`src/rtl/morse_pkg.sv`:
```
// Shared Morse timing constants, FSM state encoding and the element-to-units helper.
// Pure declarations: no latency, no backpressure.
package morse_pkg;

    localparam int UNIT_W = 3;
    localparam int LEN_W  = 3;

    localparam logic [UNIT_W-1:0] DOT_UNITS        = 3'd1;
    localparam logic [UNIT_W-1:0] DASH_UNITS       = 3'd3;
    localparam logic [UNIT_W-1:0] ELEM_GAP_UNITS   = 3'd1;
    localparam logic [UNIT_W-1:0] LETTER_GAP_UNITS = 3'd3;
    localparam logic [UNIT_W-1:0] WORD_GAP_UNITS   = 3'd7;

    localparam logic [1:0] ST_IDLE  = 2'd0;
    localparam logic [1:0] ST_MARK  = 2'd1;
    localparam logic [1:0] ST_SPACE = 2'd2;
    localparam logic [1:0] ST_LGAP  = 2'd3;

    typedef enum logic [1:0] {
        IDLE  = ST_IDLE,
        MARK  = ST_MARK,
        SPACE = ST_SPACE,
        LGAP  = ST_LGAP
    } state_t;

    function automatic logic [UNIT_W-1:0] elem_units(input logic is_dash);
        return is_dash ? DASH_UNITS : DOT_UNITS;
    endfunction

endpackage

```
`src/rtl/morse_sequencer_if.sv`:
```
// Character request / keyed-output bundle between encoder, sequencer and output stage.
// START is only honoured while BUSY is low; there is no other backpressure.
interface morse_sequencer_if #(
    parameter int MAX_LEN = 5
);
    import morse_pkg::*;

    logic                START;
    logic [LEN_W-1:0]    SYM_LEN;
    logic [MAX_LEN-1:0]  SYM_PAT;
    logic                BUSY;
    logic                MORSE_OUT;
    logic                DONE;

    modport master (
        output START, SYM_LEN, SYM_PAT,
        input  BUSY, MORSE_OUT, DONE
    );

    modport slave (
        input  START, SYM_LEN, SYM_PAT,
        output BUSY, MORSE_OUT, DONE
    );

endinterface

```
`src/rtl/unit_tick_gen.sv`:
```
// Restartable Morse unit prescaler: TICK is high in the last cycle of each UNIT_CYCLES window.
// CLR restarts the window at the next edge and masks TICK in that cycle; no backpressure.
module unit_tick_gen #(
    parameter int UNIT_CYCLES = 25000000,
    parameter int CNT_W       = 25
) (
    input  logic CLK,
    input  logic RST,
    input  logic CLR,
    output logic TICK
);

    localparam logic [CNT_W-1:0] LAST = CNT_W'(UNIT_CYCLES - 1);

    logic [CNT_W-1:0] cnt_q;
    logic             at_last;

    assign at_last = (cnt_q == LAST);
    assign TICK    = at_last && !CLR;

    always_ff @(posedge CLK) begin
        if (RST || CLR) begin
            cnt_q <= '0;
        end else if (at_last) begin
            cnt_q <= '0;
        end else begin
            cnt_q <= cnt_q + CNT_W'(1);
        end
    end

endmodule

```
`src/rtl/morse_sequencer.sv`:
```
// Morse keying FSM: latches one character per accepted START and plays marks/gaps in unit ticks.
// MORSE_OUT/BUSY move on the accept edge; START is ignored while BUSY, DONE pulses one cycle at the end.
module morse_sequencer
    import morse_pkg::*;
#(
    parameter int UNIT_CYCLES = 25000000,
    parameter int CNT_W       = 25,
    parameter int MAX_LEN     = 5
) (
    input  logic              CLK,
    input  logic              RST,
    morse_sequencer_if.slave  bus
);

    state_t              state_q, state_n;
    logic [UNIT_W-1:0]   units_q, units_n;
    logic [LEN_W-1:0]    idx_q, idx_n;
    logic [LEN_W-1:0]    len_q, len_n;
    logic [MAX_LEN-1:0]  pat_q, pat_n;
    logic                busy_q, busy_n;
    logic                out_q, out_n;
    logic                done_q, done_n;
    logic                tick;
    logic                clr;
    logic                len_ok;
    logic                last_unit;

    unit_tick_gen #(
        .UNIT_CYCLES (UNIT_CYCLES),
        .CNT_W       (CNT_W)
    ) u_tick (
        .CLK  (CLK),
        .RST  (RST),
        .CLR  (clr),
        .TICK (tick)
    );

    assign len_ok    = (bus.SYM_LEN != '0) && (bus.SYM_LEN <= LEN_W'(MAX_LEN));
    assign last_unit = tick && (units_q == UNIT_W'(1));

    always_comb begin
        state_n = state_q;
        units_n = units_q;
        idx_n   = idx_q;
        len_n   = len_q;
        pat_n   = pat_q;
        busy_n  = busy_q;
        out_n   = out_q;
        done_n  = 1'b0;
        clr     = 1'b0;

        case (state_q)
            IDLE: begin
                if (bus.START && len_ok) begin
                    clr     = 1'b1;
                    state_n = MARK;
                    pat_n   = bus.SYM_PAT;
                    len_n   = bus.SYM_LEN;
                    idx_n   = '0;
                    units_n = elem_units(bus.SYM_PAT[0]);
                    busy_n  = 1'b1;
                    out_n   = 1'b1;
                end else if (bus.START && (bus.SYM_LEN == '0)) begin
                    clr     = 1'b1;
                    state_n = LGAP;
                    units_n = WORD_GAP_UNITS;
                    busy_n  = 1'b1;
                end
            end
            MARK: begin
                if (last_unit) begin
                    out_n = 1'b0;
                    if ((idx_q + LEN_W'(1)) < len_q) begin
                        state_n = SPACE;
                        units_n = ELEM_GAP_UNITS;
                    end else begin
                        state_n = LGAP;
                        units_n = LETTER_GAP_UNITS;
                    end
                end else if (tick) begin
                    units_n = units_q - UNIT_W'(1);
                end
            end
            SPACE: begin
                if (last_unit) begin
                    // Pattern shifts down so the current element always sits in bit 0.
                    pat_n   = pat_q >> 1;
                    idx_n   = idx_q + LEN_W'(1);
                    units_n = elem_units(pat_n[0]);
                    state_n = MARK;
                    out_n   = 1'b1;
                end else if (tick) begin
                    units_n = units_q - UNIT_W'(1);
                end
            end
            LGAP: begin
                if (last_unit) begin
                    state_n = IDLE;
                    busy_n  = 1'b0;
                    done_n  = 1'b1;
                end else if (tick) begin
                    units_n = units_q - UNIT_W'(1);
                end
            end
            default: begin
                state_n = IDLE;
                busy_n  = 1'b0;
                out_n   = 1'b0;
            end
        endcase
    end

    always_ff @(posedge CLK) begin
        if (RST) begin
            state_q <= IDLE;
            units_q <= '0;
            idx_q   <= '0;
            len_q   <= '0;
            pat_q   <= '0;
            busy_q  <= 1'b0;
            out_q   <= 1'b0;
            done_q  <= 1'b0;
        end else begin
            state_q <= state_n;
            units_q <= units_n;
            idx_q   <= idx_n;
            len_q   <= len_n;
            pat_q   <= pat_n;
            busy_q  <= busy_n;
            out_q   <= out_n;
            done_q  <= done_n;
        end
    end

    assign bus.BUSY      = busy_q;
    assign bus.MORSE_OUT = out_q;
    assign bus.DONE      = done_q;

endmodule

```
`src/flat_wrapper.sv`:
```
// flat-port wrapper written by rule: the top's interface ports become plain ports
module morse_sequencer_flat import morse_pkg::*;
#(
    parameter int UNIT_CYCLES = 25000000,
    parameter int CNT_W       = 25,
    parameter int MAX_LEN     = 5
)
  (CLK, RST, bus_START, bus_SYM_LEN, bus_SYM_PAT, bus_BUSY, bus_MORSE_OUT, bus_DONE);
  morse_sequencer_if #(.MAX_LEN(MAX_LEN)) bus_i ();
  input  logic CLK;
  input  logic RST;
  input wire logic [$bits(bus_i.START)-1:0] bus_START;
  input wire logic [$bits(bus_i.SYM_LEN)-1:0] bus_SYM_LEN;
  input wire logic [$bits(bus_i.SYM_PAT)-1:0] bus_SYM_PAT;
  output wire logic [$bits(bus_i.BUSY)-1:0] bus_BUSY;
  output wire logic [$bits(bus_i.MORSE_OUT)-1:0] bus_MORSE_OUT;
  output wire logic [$bits(bus_i.DONE)-1:0] bus_DONE;
  assign bus_i.START = bus_START;
  assign bus_i.SYM_LEN = bus_SYM_LEN;
  assign bus_i.SYM_PAT = bus_SYM_PAT;
  assign bus_BUSY = bus_i.BUSY;
  assign bus_MORSE_OUT = bus_i.MORSE_OUT;
  assign bus_DONE = bus_i.DONE;
  morse_sequencer #(.UNIT_CYCLES(UNIT_CYCLES), .CNT_W(CNT_W), .MAX_LEN(MAX_LEN)) u_core (.CLK(CLK), .RST(RST), .bus(bus_i));
endmodule
```
`config.mk`:
```
export PLATFORM = asap7
export DESIGN_NAME = morse_sequencer_flat
export DESIGN_NICKNAME = d
export VERILOG_FILES = /design/src/rtl/morse_pkg.sv /design/src/rtl/morse_sequencer_if.sv /design/src/rtl/unit_tick_gen.sv /design/src/rtl/morse_sequencer.sv /design/src/flat_wrapper.sv
export SDC_FILE = /design/constraint.sdc
export NUM_CORES = 1
export LEC_CHECK = 0
export CAP_MARGIN = 40
export CORE_MARGIN = 1
export CORE_UTILIZATION = 35
export CORNER = BC
export CTS_CLUSTER_SIZE = 10
export DETAILED_ROUTE_END_ITERATION = 8
export DONT_BUFFER_PORTS = 1
export PLACE_DENSITY = 0.63
export SLEW_MARGIN = 40
export SYNTH_ARGS = -nofsm -noshare
export SYNTH_HDL_FRONTEND = slang
export SYNTH_HIERARCHICAL = 1
export SYNTH_MINIMUM_KEEP_SIZE = 0
export SYNTH_SLANG_ARGS = --single-unit
```
`constraint.sdc`:
```
# times in ps, capacitances in fF
create_clock -name CLK -period 390 [get_ports CLK]
set_input_delay 58.5 -clock CLK [delete_from_list [all_inputs] [get_ports CLK]]
set_output_delay 58.5 -clock CLK [all_outputs]
set_load 1 [all_outputs]
```
==> flow_metrics.py, run 1 <==
metrics = {
    "run_status": {
        "run_status": "completed",
    },
    "sta": {
        "worst-slew-pin-transition_ps": 77.9,
        "rsz0062_at_grt": "false",
        "fin_crit_sh_pct": 74.2,
        "final.setup.tns_ps": 0,
        "fin_ws_ps": 101,
        "finalHoldViolations": 0,
        "finalClockSkew_ps": 3.34,
        "setup_violations": 0,
        "fmax_ghz": 3.46,
        "slew_viol_final": 0,
        "fin_crit_ps": 289,
        "max_slew_margin_pct": 75.7,
    },
    "detailed_routing": {
        "wl_per_cell_um": 1.58,
        "num_vias": 1991,
        "dr.first_iter.drc_count": 33,
        "drc": 0,
        "first_pass_iters": 2,
        "postRouteWirelength_um": 486,
        "viasPerCell": 6.49,
        "ant_nets": 0,
    },
    "pwr": {
        "ir_worst_vdd_uv": 2340,
        "fin_total_pwr_uw": 303,
        "leakagePower_uw": 0.0194,
        "power_density_mw_per_mm2": 9130,
    },
    "global_routing": {
        "track_usage_pct": 4.65,
        "grt_overflow": 0,
        "grt_pass1_wl_um": 813,
        "grt_max_degree": 16,
        "grt_pass1_vias": 1897,
    },
    "die": {
        "die_h_um": 11.4,
        "coreArea_um2": 86.3,
        "die_w_um": 11.4,
        "die-area_um2": 131,
        "io_pins": 14,
        "rows": 34,
        "start_util_pct": 36.2,
    },
    "logic_synthesis": {
        "syn_inst": 237,
        "ys_warn_count": 34,
        "synth_largest_area_cell": "DFFHQNx1",
        "synthDistinctLibCells": 29,
        "ys_seq_area_share_pct": 40.2,
        "synth_area_leaders": "DFFHQNx1, AND3x1, NAND2x1",
        "netlist_area_um2": 31.2,
        "synth_nets": 248,
        "syn_avg_cell_area_um2": 0.132,
        "ys_ff_latch": 43,
        "synth_top_area_share_pct": 40.2,
    },
    "final_layout": {
        "fin_nets": 249,
        "antennaDiodeCount": 0,
        "drive_gt1_share_pct": 25.5,
        "stdcell_count": 307,
        "area_delta_synth_final_pct": 6.50,
        "final_util_pct": 38.5,
    },
    "worst_hold_path": {
        "hold_class": "in2reg",
        "min-delay-start": "RST",
        "whs_path_depth": 1,
    },
    "clock_network": {
        "cts_resized": 0,
        "clockBufferDepth": 2,
        "cts_buffers": 5,
        "root_buffer": "BUFx2",
        "path_clk_slew_ps": 28,
        "ctsHtreeMaxLevel": 2,
        "holdBufCountCts": 0,
        "post-cts-setup-buffers": 0,
        "cts_tree": "done",
        "clk_latency_ps": 40,
        "clock_sinks": 43,
    },
    "worst_setup_path": {
        "crit_fanout": 5,
        "r2r-start": "u_core/u_tick/cnt_q[11]",
        "critPathCaptureType": "flop",
        "reg2reg_slack_ps": 101,
        "worstSetupPathType": "reg2reg",
        "startpoint_type": "flop",
        "crit_end": "u_core/units_q[1]",
        "worst_r2r_endpoint": "u_core/units_q[1]",
        "required_ps": 422,
        "critPathArrivalTime_ps": 322,
        "startpoint": "u_core/u_tick/cnt_q[11]",
        "worstRegToRegCells": 9,
    },
    "place": {
        "pre_cts_ws_ps": 102,
        "io_buffers": 0,
        "gp_congestion": 0.509,
        "hpwl_um": 362,
        "placed_cells": 299,
    },
    "job": {
        "maxCapViolCount": 0,
    },
}
cells in the mapped netlist, drive strengths merged:
cell and number:
OA21 8, AOI22 1, OAI21 8, AO32 2, NAND2 20, OR3 14
AOI211 4, BUF 7, MAJ 1, AND4 3, OR4 10, AO21 10
INV 19, DFFHQN 43, AND2 14, AOI21 7, NOR2 8, OR2 7
XNOR2 3, OR5 5, AND3 28, OA211 10, XOR2 5
power by group:
part           leakage, µW  internal, µW  switching [µW]
clock             0.000435          32.9            53.4
combinational       0.0119          19.0            17.0
sequential         0.00704           173            7.80
cell families after synthesis:
logic type	after synthesis	synth area share (%)
adder cells (fa/ha/maj)	1	0.421
AND/OR/NAND/NOR	109	32.0
flip-flops	43	40.2
buffers and inverters	26	4.95
XOR/XNOR	8	4.11
AO/OA/AOI/OAI	50	18.3
metal layers:
layer,vias to the layer above,GRT usage (%),wire length [µm]
M1,839,-,-
M4,13,1.68,30
M3,77,9.25,235
M5,0,1.59,12
M2,1062,10.2,207
M6,0,0,0
M7,-,0,0
placed cells by master, fill, tap and decap left out, drive strengths merged:
cell / netlist / layout
OA211: 10 / 10
AND4: 3 / 3
AO32: 2 / 2
NOR2: 8 / 8
INV: 19 / 19
NAND2: 20 / 20
MAJ: 1 / 1
AOI22: 1 / 1
XOR2: 5 / 5
OR3: 14 / 14
OR5: 5 / 5
OA21: 8 / 8
OR2: 7 / 7
OAI21: 8 / 8
DFFHQN: 43 / 43
AND2: 14 / 14
XNOR2: 3 / 3
BUF: 7 / 9
AOI211: 4 / 4
AO21: 10 / 10
AOI21: 7 / 7
AND3: 28 / 28
OR4: 10 / 10
metrics by stage:
stage	instance area [µm²]	hold slack [ps]
finish	33.2	12.7
global route	33.2	10.4
CTS	33.2	11.3
detailed placement	32.6	40.0
global placement	32.6	39.6
floorplan	31.2	38.2
critical path: stages, from the launching register on:
cell and delay (ps):
DFFHQNx1 50, OR4x1 39, OR5x1 37, NOR2x1 11
AND3x1 29, INVx1 14, OR5x1 45, NAND2x1 19
OR5x1 18, OA211x2 19
state kept, by name, summed over array words and instances, names as in the netlist:
name                  cells
u_core/bus.BUSY           1
u_core/bus.DONE           1
u_core/bus.MORSE_OUT      1
u_core/idx_q              3
u_core/len_q              3
u_core/pat_q              4
u_core/state_q            2
u_core/u_tick/cnt_q      25
u_core/units_q            3
layout make-up:
type | count | area (µm²)
clock buffer | 8 | 0.671
fill | 429 | 53.0
inverter | 19 | 0.831
multi-input combinational | 168 | 17.1
sequential | 43 | 12.5
tap | 68 | 1.98
timing repair buffer | 1 | 0.0875
how the worst min path moves through the flow:
| stage | endpoint |
|---|---|
| after CTS | u_core/state_q[1] |
| after detailed placement | u_core/pat_q[3] |
| final | u_core/state_q[1] |
| after floorplan | u_core/pat_q[2] |
| after global placement | u_core/pat_q[2] |
| after global routing | u_core/state_q[1] |
Note: power is estimated with default switching activity, not from simulation.
==> run 2: changes to the inputs <==
--- a/config.mk
+++ b/config.mk
@@ -12,7 +12,7 @@
 export CTS_CLUSTER_SIZE = 10
 export DETAILED_ROUTE_END_ITERATION = 8
 export DONT_BUFFER_PORTS = 1
-export PLACE_DENSITY = 0.63
+export PLACE_DENSITY = 0.65
 export SLEW_MARGIN = 40
 export SYNTH_ARGS = -nofsm -noshare
 export SYNTH_HDL_FRONTEND = slang
==> constraint.sdc (replaced) <==
# times in ps, capacitances in fF
create_clock -name CLK -period 250 [get_ports CLK]
set_input_delay 37.5 -clock CLK [delete_from_list [all_inputs] [get_ports CLK]]
set_output_delay 37.5 -clock CLK [all_outputs]
set_load 1 [all_outputs]
==> run 2 against run 1 <==
Non-clock buffer count increased by 40. Via count increased by 9.0%. Register-to-register slack got worse by 99 ps. Critical endpoint is now u_core/units_q[2]. Highest routed layer unchanged.
==> flow_metrics.py, run 2 (synthesis gave the netlist of run 1 again) <==
metrics = {
    "clock_network": {
        "clk_latency_ps": 41,
        "path_clk_slew_ps": 32,
        "cts_buffers": 5,
        "ctsHtreeMaxLevel": 2,
        "clockBufferDepth": 2,
        "root_buffer": "BUFx2",
        "cts_tree": "done",
        "clock_sinks": 43,
    },
    "global_routing": {
        "grt_max_degree": 15,
        "grt_pass1_vias": 2062,
        "track_usage_pct": 5.10,
        "grt_pass1_wl_um": 899,
        "grt_overflow": 0,
    },
    "sta": {
        "worst-slew-pin-transition_ps": 44.9,
        "finalClockSkew_ps": 4.92,
        "fin_ws_ps": 1.43,
        "fin_crit_ps": 249,
        "max_slew_margin_pct": 86.0,
        "fmax_ghz": 4.02,
        "slew_viol_final": 0,
        "setup_violations": 0,
        "fin_crit_sh_pct": 99.4,
        "rsz0062_at_grt": "true",
        "finalHoldViolations": 0,
    },
    "place": {
        "gp_congestion": 0.507,
        "pre_cts_ws_ps": 0.0788,
        "placed_area_um2": 35.1,
        "io_buffers": 0,
        "hpwl_um": 391,
        "placed_cells": 327,
    },
    "detailed_routing": {
        "postRouteWirelength_um": 531,
        "wl_per_cell_um": 1.53,
        "num_vias": 2170,
        "m4_length_um": 28,
        "drc": 0,
        "viasPerCell": 6.25,
        "m3WireLength_um": 254,
        "first_pass_iters": 2,
        "wl_m2_um": 234,
        "dr.first_iter.drc_count": 33,
        "ant_nets": 0,
    },
    "worst_setup_path": {
        "worstSetupPathType": "reg2reg",
        "critPathArrivalTime_ps": 289,
        "startpoint_type": "flop",
        "worst_r2r_endpoint": "u_core/units_q[2]",
        "reg2reg_slack_ps": 1,
        "crit_fanout": 4,
        "required_ps": 290,
        "worstRegToRegCells": 9,
        "r2r-start": "u_core/u_tick/cnt_q[3]",
        "critPathCaptureType": "flop",
    },
    "die": {
        "start_util_pct": 36.2,
        "rows": 34,
        "io_pins": 14,
        "die_w_um": 11.4,
        "coreArea_um2": 86.3,
        "die_h_um": 11.4,
        "die-area_um2": 131,
    },
    "final_layout": {
        "design_area_um2": 37.2,
        "regMostFlops": "u_core/u_tick/cnt_q",
        "area_delta_synth_final_pct": 19.3,
        "final_util_pct": 43.1,
        "layout_common_cells": "DFFHQNx1, BUFx3, AND3x1",
        "stdcell_count": 347,
        "antennaDiodeCount": 0,
        "fin_nets": 289,
        "regArea_um2": 12.5,
        "top_regs": "u_core/u_tick/cnt_q x25, u_core/pat_q x4",
        "largest_register_ff_count": 25,
        "drive_gt1_share_pct": 37.3,
        "fillers": 417,
        "layout_commonest_cell": "DFFHQNx1",
        "multi_input_area_um2": 17.2,
    },
    "worst_hold_path": {
        "min-delay-start": "RST",
        "hold_path_end": "u_core/pat_q[4]",
        "whs_path_depth": 2,
        "hold_class": "in2reg",
    },
    "run_status": {
        "run_status": "completed",
    },
    "pwr": {
        "power_density_mw_per_mm2": 14400,
        "leakagePower_uw": 0.0250,
        "ir_worst_vdd_uv": 4410,
    },
    "job": {
        "maxCapViolCount": 0,
    },
}
[run 2: critical path: stages, from the launching register on]
cell,delay (ps)
DFFHQNx1,46
OR5x1,37
OR2x2,20
NOR2x1,11
AND3x4,23
INVx3,6
OR5x1,41
AND2x2,20
OA211x2,25
OA21x2,17
[run 2: worst max path at each step]
stage                                  from                 to  slack, ps  depth (start not counted)
global placement     u_core/u_tick/cnt_q[2]  u_core/units_q[1]      -0.01                          9
global route        u_core/u_tick/cnt_q[12]  u_core/units_q[2]         -5                          9
CTS                 u_core/u_tick/cnt_q[12]    u_core/pat_q[3]      0.008                          9
detailed placement   u_core/u_tick/cnt_q[2]  u_core/units_q[1]       0.08                          9
finish               u_core/u_tick/cnt_q[3]  u_core/units_q[2]          1                          9
floorplan            u_core/u_tick/cnt_q[0]  u_core/units_q[2]        -12                          9
[run 2: cell type report]
type,instances,area share [%]
clock buffer,7,2.47
clock inverter,1,0.274
sequential,43,33.7
tap,68,5.33
timing repair buffer,41,9.56
inverter,19,2.31
multi-input combinational,168,46.4
[run 2: timing repair]
action,in CTS,in global routing
hold buffers,6,0
pin swaps,2,4
setup buffers,1,5
setup endpoints to repair,6,7
hold endpoints to repair,10,0
resized for setup,1,1
[run 2: layer usage]
metal	part of all wire (%)	vias to the layer above	GRT usage [%]
M3	48	48	9.94
M6	0	0	0
M2	44	1188	11.7
M1	-	919	-
M5	2.6	0	1.62
M7	0	-	0
M4	5.3	15	1.62
[run 2: through the flow]
step,power [µW],hold WS (ps),setup TNS (ps)
2_1_floorplan,348,38.2,-34.0
3_3_place_gp,355,35.3,-0.0127
3_5_place_dp,355,36.3,0
4_1_cts,537,0.584,0
5_1_grt,549,0.462,-16.2
6_report,536,1.65,0
[run 2: report_power, final]
| group | leakage (µW) | total, µW | switching (µW) | internal [µW] |
|---|---|---|---|---|
| clock | 0.000843 | 186 | 92.0 | 93.6 |
| sequential | 0.00704 | 279 | 8.68 | 270 |
| combinational | 0.0171 | 70.8 | 33.3 | 37.4 |
==> run 3: changes to the inputs <==
--- a/config.mk
+++ b/config.mk
@@ -12,6 +12,7 @@
 export CTS_CLUSTER_SIZE = 10
 export DETAILED_ROUTE_END_ITERATION = 8
 export DONT_BUFFER_PORTS = 1
+export GPL_TIMING_DRIVEN = 0
 export PLACE_DENSITY = 0.65
 export SLEW_MARGIN = 40
 export SYNTH_ARGS = -nofsm -noshare
==> run 3 against run 2 <==
The flow now finishes with violations (setup timing). Power increased by 12%. Maximum frequency decreased by 1.2%. Hold slack improved by 4.3 ps. Non-clock buffer count decreased by 14. Core utilization decreased by 0.69 points. Wire length decreased by 0.38%. Clock power increased by 36%. Sequential power about the same.
==> flow_metrics.py, run 3 (synthesis gave the netlist of run 1 again) <==
metrics = {
    "pwr": {
        "fin_total_pwr_uw": 601,
        "power_density_mw_per_mm2": 16400,
        "ir_worst_vdd_uv": 4480,
        "leakagePower_uw": 0.0242,
    },
    "place": {
        "pre_cts_ws_ps": -30.2,
        "placed_area_um2": 33.4,
        "io_buffers": 0,
        "hpwl_um": 381,
        "gp_congestion": 0.498,
        "placed_cells": 305,
    },
    "worst_setup_path": {
        "required_ps": 284,
        "cp_num_buf_inv": 1,
        "startpoint_type": "flop",
        "worstSetupPathType": "reg2reg",
        "critPathMostFrequentCell": "OR5x1",
        "cpPeakStageDelay_ps": 43,
        "critPathCaptureType": "flop",
        "cp_top_family": "simple AND/OR/NAND/NOR gates",
        "path_cells": "OR4x1, OR5x1, NOR2x1, AND3x4, INVx3, OR5x1, NAND2x1, OR5x1, OA211x2",
        "crit_fanout": 4,
        "cpMaxStageDelayCell": "DFFHQNx1",
        "critPathArrivalTime_ps": 285,
    },
    "global_routing": {
        "grt_overflow": 0,
        "grt_pass1_vias": 1978,
        "grt_max_degree": 15,
        "grt_pass1_wl_um": 898,
        "track_usage_pct": 5.10,
    },
    "final_layout": {
        "largest_register_ff_count": 25,
        "drive_gt1_share_pct": 34.0,
        "fin_nets": 275,
        "area_delta_synth_final_pct": 17.3,
        "layout_commonest_cell": "DFFHQNx1",
        "final_util_pct": 42.4,
        "regMostFlops": "u_core/u_tick/cnt_q",
        "top_regs": "u_core/u_tick/cnt_q x25, u_core/pat_q x4",
        "stdcell_count": 333,
        "layout_common_cells": "DFFHQNx1, AND3x1, BUFx3",
        "antennaDiodeCount": 0,
        "design_area_um2": 36.6,
    },
    "die": {
        "coreArea_um2": 86.3,
        "rows": 34,
        "io_pins": 14,
        "die_w_um": 11.4,
        "die-area_um2": 131,
        "die_h_um": 11.4,
        "start_util_pct": 36.2,
    },
    "clock_network": {
        "clock_sinks": 43,
        "clockBufferDepth": 2,
        "root_buffer": "BUFx2",
        "path_clk_slew_ps": 32,
        "cts_tree": "done",
        "ctsHtreeMaxLevel": 2,
        "cts_buffers": 5,
        "clk_latency_ps": 41,
    },
    "detailed_routing": {
        "wl_per_cell_um": 1.59,
        "m3WireLength_um": 258,
        "wl_m2_um": 231,
        "first_pass_iters": 2,
        "dr.first_iter.drc_count": 51,
        "drc": 0,
        "num_vias": 2147,
        "viasPerCell": 6.45,
        "m4_length_um": 23,
        "ant_nets": 0,
        "postRouteWirelength_um": 529,
    },
    "sta": {
        "slew_viol_final": 0,
        "fin_ws_ps": -1.60,
        "rsz0062_at_grt": "true",
        "finalClockSkew_ps": 3.94,
        "worst-slew-pin-transition_ps": 54.6,
        "fin_crit_sh_pct": 101,
        "setup_violations": 1,
        "finalHoldViolations": 0,
        "fmax_ghz": 3.97,
        "max_slew_margin_pct": 82.9,
        "fin_crit_ps": 252,
    },
    "job": {
        "maxCapViolCount": 0,
    },
    "run_status": {
        "run_status": "finished, violations left",
        "violations": "setup timing",
    },
    "worst_hold_path": {
        "hold_class": "in2reg",
    },
}
-- run 3: worst paths after layout --
kind,start,to,slack [ps],depth (start not counted)
worst min-delay path,bus_SYM_LEN[0],u_core/len_q[0],6,2
worst min register to register,u_core/pat_q[3],u_core/pat_q[3],41,1
worst max register to register,u_core/u_tick/cnt_q[12],u_core/units_q[1],-2,9
worst max-delay path,u_core/u_tick/cnt_q[12],u_core/units_q[1],-2,9
-- run 3: final cells by class --
class / count / area, µm²
repair buffers: 20 / 1.74
well taps: 68 / 1.98
multi-input cells: 168 / 17.2
plain buffers: 7 / 0.773
inverters: 19 / 0.860
fillers: 419 / 49.6
flip-flops and latches: 43 / 12.5
clock buffers: 8 / 1.47
-- run 3: repair_timing --
item                                    CTS  global route
resized for setup                         2             0
endpoints found under the setup margin   11             3
hold endpoints to repair                  1             0
pin swaps                                 6             6
setup buffers                            16             3
hold buffers                              1             0
cloned                                    0             0
-- run 3: power by group --
| part | internal, µW | total [µW] | switching (µW) |
|---|---|---|---|
| Sequential | 270 | 279 | 8.40 |
| Combinational | 34.9 | 68.8 | 33.8 |
| Clock | 161 | 253 | 92.2 |
| Total | 466 | 601 | 134 |
-- run 3: stage by stage --
stage          setup TNS (ps)  hold slack, ps
2_1_floorplan           -34.0            38.2
3_3_place_gp             -148            39.5
3_5_place_dp             -160            39.7
4_1_cts                 -3.05            5.35
5_1_grt                 -18.7            4.65
6_report                -1.60            5.93
-- run 3: metal layers --
metal	vias up	part of all wire, %	GRT usage [%]
M7	-	0	0
M3	54	49	9.75
M2	1188	44	11.8
M1	891	-	-
M5	0	2.8	1.77
M4	14	4.3	1.59
M6	0	0	0
